--- src/rtl/logic_unit_pkg.sv ---
// Shared definitions for the multi-cycle bitwise logic unit.
// Op-codes and FSM state encoding.
package logic_unit_pkg;

  localparam logic [2:0] OP_NOT  = 3'b000;
  localparam logic [2:0] OP_AND  = 3'b001;
  localparam logic [2:0] OP_OR   = 3'b010;
  localparam logic [2:0] OP_XOR  = 3'b011;
  localparam logic [2:0] OP_NAND = 3'b100;
  localparam logic [2:0] OP_NOR  = 3'b101;
  localparam logic [2:0] OP_XNOR = 3'b110;
  localparam logic [2:0] OP_PASS = 3'b111;

  typedef enum logic [1:0] {
    IDLE = 2'd0,
    RUN  = 2'd1,
    DONE = 2'd2
  } state_t;

endpackage

--- src/rtl/logic_slice.sv ---
// Combinational SLICE-bit bitwise operator.
// One instance serves every slice of the operand.
module logic_slice
  import logic_unit_pkg::*;
#(
  parameter int SLICE = 8
) (
  input  logic [SLICE-1:0] a,
  input  logic [SLICE-1:0] b,
  input  logic [2:0]       op,
  output logic [SLICE-1:0] y
);

  always_comb begin
    y = a;
    case (op)
      OP_NOT:  y = ~a;
      OP_AND:  y = a & b;
      OP_OR:   y = a | b;
      OP_XOR:  y = a ^ b;
      OP_NAND: y = ~(a & b);
      OP_NOR:  y = ~(a | b);
      OP_XNOR: y = ~(a ^ b);
      default: y = a;
    endcase
  end

endmodule

--- src/rtl/logic_unit_n_bits.sv ---
// WIDTH-bit bitwise logic unit computing SLICE bits per clock,
// with valid/ready on both sides and a zero flag.
module logic_unit_n_bits
  import logic_unit_pkg::*;
#(
  parameter int WIDTH = 32,
  parameter int SLICE = 8
) (
  input  logic             clk,
  input  logic             rst_n,
  input  logic             in_valid,
  output logic             in_ready,
  input  logic [2:0]       op,
  input  logic [WIDTH-1:0] a,
  input  logic [WIDTH-1:0] b,
  output logic             out_valid,
  input  logic             out_ready,
  output logic [WIDTH-1:0] result,
  output logic             zero
);

  localparam int NSLICE = WIDTH / SLICE;
  localparam int CW = (NSLICE > 1) ? $clog2(NSLICE) : 1;
  localparam logic [CW-1:0] LAST = CW'(NSLICE - 1);
  localparam logic [WIDTH-1:0] SMASK = WIDTH'({SLICE{1'b1}});

  if ((WIDTH % SLICE) != 0) begin : g_bad_slice
    $error("logic_unit_n_bits: WIDTH must be a multiple of SLICE");
  end

  state_t           r_state;
  logic [CW-1:0]    r_cnt;
  logic [WIDTH-1:0] r_a;
  logic [WIDTH-1:0] r_b;
  logic [2:0]       r_op;
  logic [WIDTH-1:0] r_result;
  logic             r_zero;

  logic [31:0]      w_base;
  logic [WIDTH-1:0] w_a_sh;
  logic [WIDTH-1:0] w_b_sh;
  logic [SLICE-1:0] w_y;
  logic [WIDTH-1:0] w_y_wide;
  logic [WIDTH-1:0] w_mask;

  // Shifts instead of part-selects keep the slice index width-agnostic.
  assign w_base   = 32'(r_cnt) * 32'(SLICE);
  assign w_a_sh   = r_a >> w_base;
  assign w_b_sh   = r_b >> w_base;
  assign w_y_wide = WIDTH'(w_y) << w_base;
  assign w_mask   = SMASK << w_base;

  logic_slice #(
    .SLICE (SLICE)
  ) u_slice (
    .a  (w_a_sh[SLICE-1:0]),
    .b  (w_b_sh[SLICE-1:0]),
    .op (r_op),
    .y  (w_y)
  );

  always_ff @(posedge clk) begin
    if (!rst_n) begin
      r_state  <= IDLE;
      r_cnt    <= '0;
      r_a      <= '0;
      r_b      <= '0;
      r_op     <= OP_NOT;
      r_result <= '0;
      r_zero   <= 1'b0;
    end else begin
      unique case (r_state)
        IDLE: begin
          if (in_valid) begin
            r_a     <= a;
            r_b     <= b;
            r_op    <= op;
            r_cnt   <= '0;
            r_zero  <= 1'b1;
            r_state <= RUN;
          end
        end
        RUN: begin
          r_result <= (r_result & ~w_mask) | w_y_wide;
          r_zero   <= r_zero & (w_y == '0);
          if (r_cnt == LAST) begin
            r_state <= DONE;
          end else begin
            r_cnt <= r_cnt + CW'(1);
          end
        end
        DONE: begin
          if (out_ready) begin
            r_state <= IDLE;
          end
        end
        default: r_state <= IDLE;
      endcase
    end
  end

  assign in_ready  = (r_state == IDLE);
  assign out_valid = (r_state == DONE);
  assign result    = r_result;
  // The accumulator is live during RUN; expose it only with the result.
  assign zero      = r_zero & (r_state == DONE);

endmodule
--- config.mk ---
export PLATFORM = ihp-sg13g2
export DESIGN_NAME = logic_unit_n_bits
export DESIGN_NICKNAME = d
export VERILOG_FILES = /design/src/rtl/logic_unit_pkg.sv /design/src/rtl/logic_slice.sv /design/src/rtl/logic_unit_n_bits.sv
export SDC_FILE = /design/constraint.sdc
export NUM_CORES = 1
export LEC_CHECK = 0
export BUFFER_PORTS_ARGS = -buffer_cell sg13g2_buf_2
export CAP_MARGIN = 20
export CORE_ASPECT_RATIO = 0.9
export CORE_UTILIZATION = 61
export DETAILED_ROUTE_END_ITERATION = 10
export PLACE_DENSITY = 0.88
export SKIP_CTS_REPAIR_TIMING = 1
export SYNTH_ARGS = -nofsm -noshare
export SYNTH_HDL_FRONTEND = slang
export SYNTH_SLANG_ARGS = --single-unit
--- constraint.sdc ---
create_clock -name clk -period 3.3 [get_ports clk]
set_clock_uncertainty 0.15 [all_clocks]
set_input_delay 0.33 -clock clk [delete_from_list [all_inputs] [get_ports clk]]
set_output_delay 0.33 -clock clk [all_outputs]
set_load 0.05 [all_outputs]
== Word level (Yosys, flattened, before mapping) ==
Index checks and enable logic that the tools add are counted.
Storage, ports and cells
  latch bits: 0
  word-level logic and storage cells: 55
  output and inout port bits: 35
  memory bits (writable): 0
  flip-flop bits (word level): 104
  memories: 0
  input port bits: 71
  bits in read-only memories: 0
Cells by class
  div/mod/pow operators: 0
  reductions and logical operators: 8
  shift-type cells: 4
  bitwise gates (word level): 12
  multipliers: 0
  multiplexer cells: 10
  add/sub/neg operators: 1
  order comparisons: 0
  eq/ne operators: 13
Operator list (count)
  right shift 32 x 5 -> 8 bit: 2
  case mux 8 bit (7 select lines): 1
  AND 32 bit: 1
  inverter 32 bit: 1
  inverter 8 bit: 4
  OR 32 bit: 1
  left shift 8 x 5 -> 32 bit: 1
  left shift 8 x 5 -> 32 bit, first input constant: 1
  2-to-1 mux 2 bit: 5
  equality test 3 bit, second input constant: 3
  AND 8 bit: 1
  logical NOT 8 bit: 1
  OR 8 bit: 1
  bitwise XOR 8 bit: 1
  equality test 3 x 2 -> 1 bit, second input constant: 2
  inequality test 2 bit, second input constant: 3
  case mux 2 bit (3 select lines): 1
  AND reduction 3 bit: 2
  equality test 2 bit, second input constant: 2
  case mux 2 bit (2 select lines): 1
  AND reduction 2 bit: 2
  equality test 3 x 1 -> 1 bit, second input constant: 1
  logical NOT 3 bit: 1
  adder 2 x 1 -> 2 bit, second input constant: 1
  other kinds (7): 8

== Longest topological paths before layout ==
Gate-level depths: netlist of the first run.
  depth in word-level cells: 7
  mapped depth: 10
  mapped depth without buffers: 7

== By module ==
From an unflattened synthesis of the first run, not the netlist that was laid out.
Second synthesis, totals
  cell total of the unflattened synthesis: 606
  area, all modules: 10862.7 µm²
By module, submodules not included
  logic_unit_n_bits: area each 9648.9 µm², sequential area each 5094.8 µm², instances 1, cells each 496
  logic_slice: area each 1213.8 µm², sequential area each 0.0 µm², instances 1, cells each 110

== Least setup slack after synthesis of the first run ==
No wires, ideal clock.
  path type: reg-to-reg
  start point: reg r_cnt[0]
  end point: reg r_zero
  cell stages (with the launch flop): 11
  arrival: 1398 ps
  clock period less this slack: 1675 ps
  setup time: 127 ps
  path buffers: 3
  data required time: 3023 ps
  setup slack: 1625 ps
  cell sequence: dfrbpq_1 -> buf_16 -> buf_16 -> mux4_1 -> and2_1 -> a221oi_1 -> and4_1 -> buf_8 -> and4_1 -> a21oi_2 -> nor3_2
On the way
  cells in the longest elaborated chain, start to end: 7
  elaborated cells between the ends (all ways): 13
  classes of those cells: shift (2); mux (2); bitwise (8); reduce/logical (1)
RTL lines
  start, declared: line logic_unit_n_bits.sv:32  | logic [CW-1:0] r_cnt;
  start signal, assigned: line logic_unit_n_bits.sv:89  | r_cnt <= r_cnt + CW'(1);
  right shift 32 x 5 -> 8 bit (on tied branches): line logic_unit_n_bits.sv:48, logic_unit_n_bits.sv:49
  bitwise XOR 8 bit, or another cell as far along: line logic_slice.sv:20, logic_slice.sv:23
  inverter 8 bit (on tied branches): line logic_slice.sv:23, logic_slice.sv:21, logic_slice.sv:22
  case mux 8 bit (7 select lines) *: line logic_slice.sv:16  | case (op)
  logical NOT 8 bit *: line logic_unit_n_bits.sv:85  | r_zero <= r_zero & (w_y == '0);
  AND 1 bit *: line logic_unit_n_bits.sv:85
  case mux 1 bit (2 select lines) *: line logic_unit_n_bits.sv:72  | unique case (r_state)
  end signal, assigned: line logic_unit_n_bits.sv:85
  end, declared: line logic_unit_n_bits.sv:37  | logic r_zero;
Mark *: on every way between the ends. The rest lies on a longest branch, timed or not.
A chain may end at the register's enable or synchronous reset.

== Worst setup path in the final report of the first run ==
Same ends and word-level chain as after synthesis.

==> impl_metrics.toml, run 1 <==
[outcome]
outcome = "finished with violations"
violations = "fanout limit"

[routing]
ant_nets = 0
viasPerCell = 5.96
drtIter0Drc = 363
drc = 0
wl_metal3_mm = 8.89
wl_mm = 21.3
detail_route.wl_per_cell_um = 25.4
dr.pass1.iters = 5
dr_total_vias = 5015
wl_metal2_mm = 11.5
wl_metal4_um = 985

[floorplanning]
fp-row-count = 31
tapCellCount = 0
io_pins = 106
dieArea_um2 = 26600
coreArea_um2 = 15700
start_util = 0.634
die_w_um = 170
die_h_um = 156

[worst_setup_path]
r2r-start = "r_cnt[0]"
r2r_setup_slack_ps = 1040
rr_worst_depth = 9
critPathMaxFanout = 8
critPathLaunchType = "flop"
criticalPathCategory = "flop to flop"
r2r_end = "r_zero"
crit_path_end_kind = "flop"
worst_ep_required_time_ps = 3360
arrival_ps = 2320

[global_route]
grt.total_usage = 0.109
first_global_vias = 5051
antenna_found_initial = 0
grt_max_degree = 17
grt_pass1_wl_mm = 33.1
gr-total-overflow = 0

[sta]
slew_violations = 0
timing.setup.tns_ps = 0
fanout_violations = 1
worst_slew_pin_slew_ps = 387
clock.fmax_ghz = 0.443
rsz0062_at_grt = "false"
setup_viol = 0
finalHoldViolations = 0
finalCritPeriodShare = 0.684
timing.final.crit_period_ps = 2260
setup_slack_ps = 1040
slew_headroom = 0.846

[place]
dp_hpwl_mm = 17.0
dp_slack_ps = 1070
io_buffers = 105
gp_congestion = 0.542

[min_path]
hold_class = "input port to flop"
hold_depth = 3
worstHoldStart = "a[8]"
min_to = "r_a[8]"

[pwr]
clkPwrFrac = 0.239
leakage_nw = 296
cellPowerDensity_nw_per_um2 = 233
combinationalPowerShare = 0.119
p_int_w = 0.00230
p_switching_w = 0.000532
sequentialPowerShare = 0.642
max-vdd-ir-drop_mv = 4.43
p_sw_frac = 0.188

[clocking]
cts_root_buf = "buf_4"
cts.sinks = 104
cts_buffers = 17
clock_path_buffers = 2
clk_latency_ps = 340
htree_levels = 4
tritoncts = "done"
clkTransAtPathRegs_ps = 40

[synthesis]
yosysTopAreaCellShare = 0.510
ys_top_cells_by_area = "dfrbpq_1 (51%), a21oi_1 (8.6%), nand3_1 (7.5%)"
synth_seq_cells = 104
yosysTopAreaCell = "dfrbpq_1"
netlist_instances = 594
yosysWarnings = 1
netlist_area_um2 = 9990
synth-seq-area-share = 0.510
yosys.cell_types.count = 26
postSynthAreaPerCell_um2 = 16.8

[cells_and_area]
drive_gt1_frac = 0.149
final_common_cell = "buf_2"
final_cell_mix = "buf_2 (105), dfrbpq_1 (104), tiehi (104), a21oi_1 (95), nand3_1 (83)"
area_growth_pct = 21.6
nNetsFinal = 906
finish.utilization = 0.771
diodes = 0

[job]
maxCapViolations = 0
-- metrics by stage --
step	total power, W	cells	instance area [um2]	hold slack, ps
CTS	0.00282	833	12000	0.0452
detailed placement	0.00215	808	11600	143
floorplan	0.00207	697	10700	127
global placement	0.00214	808	11600	136
finish	0.00283	841	12100	21.0
global route	0.00291	841	12100	1.74
-- critical path, stage by stage, from the launching register on --
cell and delay [ps]:
dfrbpq_1 380, buf_1 200, buf_1 220, mux4_1 330
and2_1 110, a221oi_1 140, and4_1 270, and4_1 190
a21oi_2 60, nor3_2 80
-- power groups by stage --
stage / sequential [W] / combinational, W / clock (W)
final: 0.00182 / 0.000336 / 0.000676
after global placement: 0.00183 / 0.000310 / 0
after global routing: 0.00182 / 0.000366 / 0.000727
after floorplan: 0.00184 / 0.000230 / 0
after detailed placement: 0.00183 / 0.000321 / 0
after CTS: 0.00181 / 0.000324 / 0.000687
-- kinds of logic (layout without fill, tap and decap cells) --
logic type / after synthesis / after routing / share of synthesized area
other cells: 1 / 104 / 0.000727
flops: 104 / 104 / 0.510
mux: 24 / 24 / 0.0756
buf+inv: 73 / 217 / 0.0663
simple gates: 271 / 271 / 0.232
compound gates: 121 / 121 / 0.115
-- sequential cells by signal (all words and copies together), names as in the netlist --
signal and count:
r_a 32, r_b 32, r_cnt 2, r_op 3, r_state 2, r_zero 1
result 32
-- worst max path at each step --
stage,start,to,slack (ps),cells after the start
after global routing,r_cnt[0],r_zero,970,9
after global placement,r_cnt[0],r_zero,1130,9
after CTS,r_cnt[0],r_zero,1070,9
after floorplan,r_cnt[0],r_zero,1620,10
after detailed placement,r_cnt[0],r_zero,1070,9
final,r_cnt[0],r_zero,1040,9
-- cell usage after synthesis, drive strengths merged --
master	count
buf	60
nand3	83
nand2	78
or2	1
a22oi	1
a221oi	8
dfrbpq	104
and4	10
mux2	8
mux4	16
nor3	11
nand2b	4
inv	13
a21oi	96
tiehi	1
nor2	37
nand3b	1
and2	43
o21ai	16
nor2b	3
-- metal layers --
layer / GRT usage / part of all wire / up-vias
Metal5: 0 / 0 / -
Metal2: 0.282 / 0.54 / 2290
Metal3: 0.164 / 0.42 / 182
Metal1: - / - / 2543
Metal4: 0.00260 / 0.046 / 0
-- cell type report --
class	instances	area, um2
sequential	104	5090
fill	674	3610
tie	104	755
multi-input combinational	416	4220
clock inverter	8	43.5
timing repair buffer	179	1560
inverter	13	70.8
clock buffer	17	392
Note: power is estimated with default switching activity, not from simulation.
==> run 2: changes to the inputs <==
- CORE_UTILIZATION: 61 -> 51
- PLACE_DENSITY: 0.88 -> 0.78
- clock period: 3.3 -> 2 ns (I/O delays scaled with it)
==> impl_metrics.toml, run 2 (synthesis gave the netlist of run 1 again) <==
[outcome]
outcome = "finished with violations"
violations = "fanout limit"

[pwr]
cellPowerDensity_nw_per_um2 = 402
leakage_nw = 432
p_total_w = 0.00548
max-vdd-ir-drop_mv = 3.21

[cells_and_area]
nNetsFinal = 979
fillers = 816
finish.utilization = 0.723
diodes = 0
seq_area_um2 = 5100
postLayoutCellArea_um2 = 13600
area_growth_pct = 36.6
multiInputGateArea_um2 = 4220
final_cell_mix = "buf_2 (109), tiehi (104), dfrbpq_1 (103), a21oi_1 (95), nand3_1 (83)"
final_common_cell = "buf_2"
drive_gt1_frac = 0.144

[worst_setup_path]
worst_ep_required_time_ps = 2020
r2r_setup_slack_ps = 170
critPathLaunchType = "flop"
critPathMaxFanout = 7
criticalPathCategory = "flop to flop"
crit_path_end_kind = "flop"
arrival_ps = 1850

[sta]
rsz0062_at_grt = "false"
finalHoldViolations = 0
timing.setup.tns_ps = 0
clock.fmax_ghz = 0.546
timing.final.crit_period_ps = 1830
setup_viol = 0
finalCritPeriodShare = 0.916
worst_slew_pin_slew_ps = 471
slew_violations = 0
fanout_violations = 1
slew_headroom = 0.812
whs_ps = 109

[routing]
dr_total_vias = 5373
wl_mm = 23.6
drc = 0
wl_metal2_mm = 12.6
ant_nets = 0
viasPerCell = 5.88
drtIter0Drc = 419
wl_metal3_mm = 9.57
wl_metal4_mm = 1.39
detail_route.wl_per_cell_um = 25.8
dr.pass1.iters = 5

[clocking]
cts.sinks = 104
clock_path_buffers = 2
clkTransAtPathRegs_ps = 30
clk_latency_ps = 300
cts_buffers = 17
htree_levels = 4
cts_root_buf = "buf_8"
tritoncts = "done"

[place]
place_area_um2 = 11700
io_buffers = 105
dp_hpwl_mm = 17.0
gp_congestion = 0.538

[floorplanning]
io_pins = 106
dieArea_um2 = 30600
start_util = 0.529
tapCellCount = 0
die_w_um = 183
die_h_um = 168
fp-row-count = 34
coreArea_um2 = 18900

[global_route]
first_global_vias = 4984
antenna_found_initial = 0
grt.total_usage = 0.0958
grt_pass1_wl_mm = 33.8
gr-total-overflow = 0
grt_max_degree = 17

[min_path]
hold_class = "input port to flop"

[job]
maxCapViolations = 0
[run 2: cell count changes in the layout (fill, tap and decap cells not counted), sizes merged]
| cell | change |
|---|---|
| buf | +10 |
| dlygate4sd3 | +63 |
[run 2: cell type report]
type                            instances  area share
Tie cell                              104      0.0553
Sequential cell                       104       0.374
Inverter                               13     0.00519
Clock inverter                          8     0.00319
Multi-Input combinational cell        416       0.310
Timing Repair Buffer                  252       0.198
Clock buffer                           17      0.0549
[run 2: critical path, cell delays in order, from the launching register on]
cell and delay, ps:
dfrbpq_1 270, buf_1 210, mux4_1 230, and2_1 120, a22oi_1 90, and4_1 280, and4_1 190, a21oi_2 70
nor3_2 80
[run 2: worst paths after layout]
path	start	end	cells past startpoint
max	r_cnt[1]	r_zero	8
min	in_valid	r_b[28]	4
max reg2reg	r_cnt[1]	r_zero	8
min reg2reg	r_a[8]	r_a[8]	2
[run 2: per-layer routing]
| metal | part of all wire | global-route usage |
|---|---|---|
| Metal5 | 0 | 0 |
| Metal3 | 0.41 | 0.144 |
| Metal2 | 0.54 | 0.251 |
| Metal4 | 0.059 | 0.000586 |
[run 2: stage by stage]
stage | setup slack [ps] | instances
after floorplan | 325 | 697
after global placement | 170 | 818
after detailed placement | 138 | 818
after CTS | 120 | 843
after global routing | 33.3 | 914
final | 168 | 914
[run 2: power breakdown]
group          switching, W  internal, W  total (W)
Sequential        0.0000500      0.00295    0.00300
Combinational      0.000351     0.000305   0.000656
Clock              0.000615      0.00121    0.00182
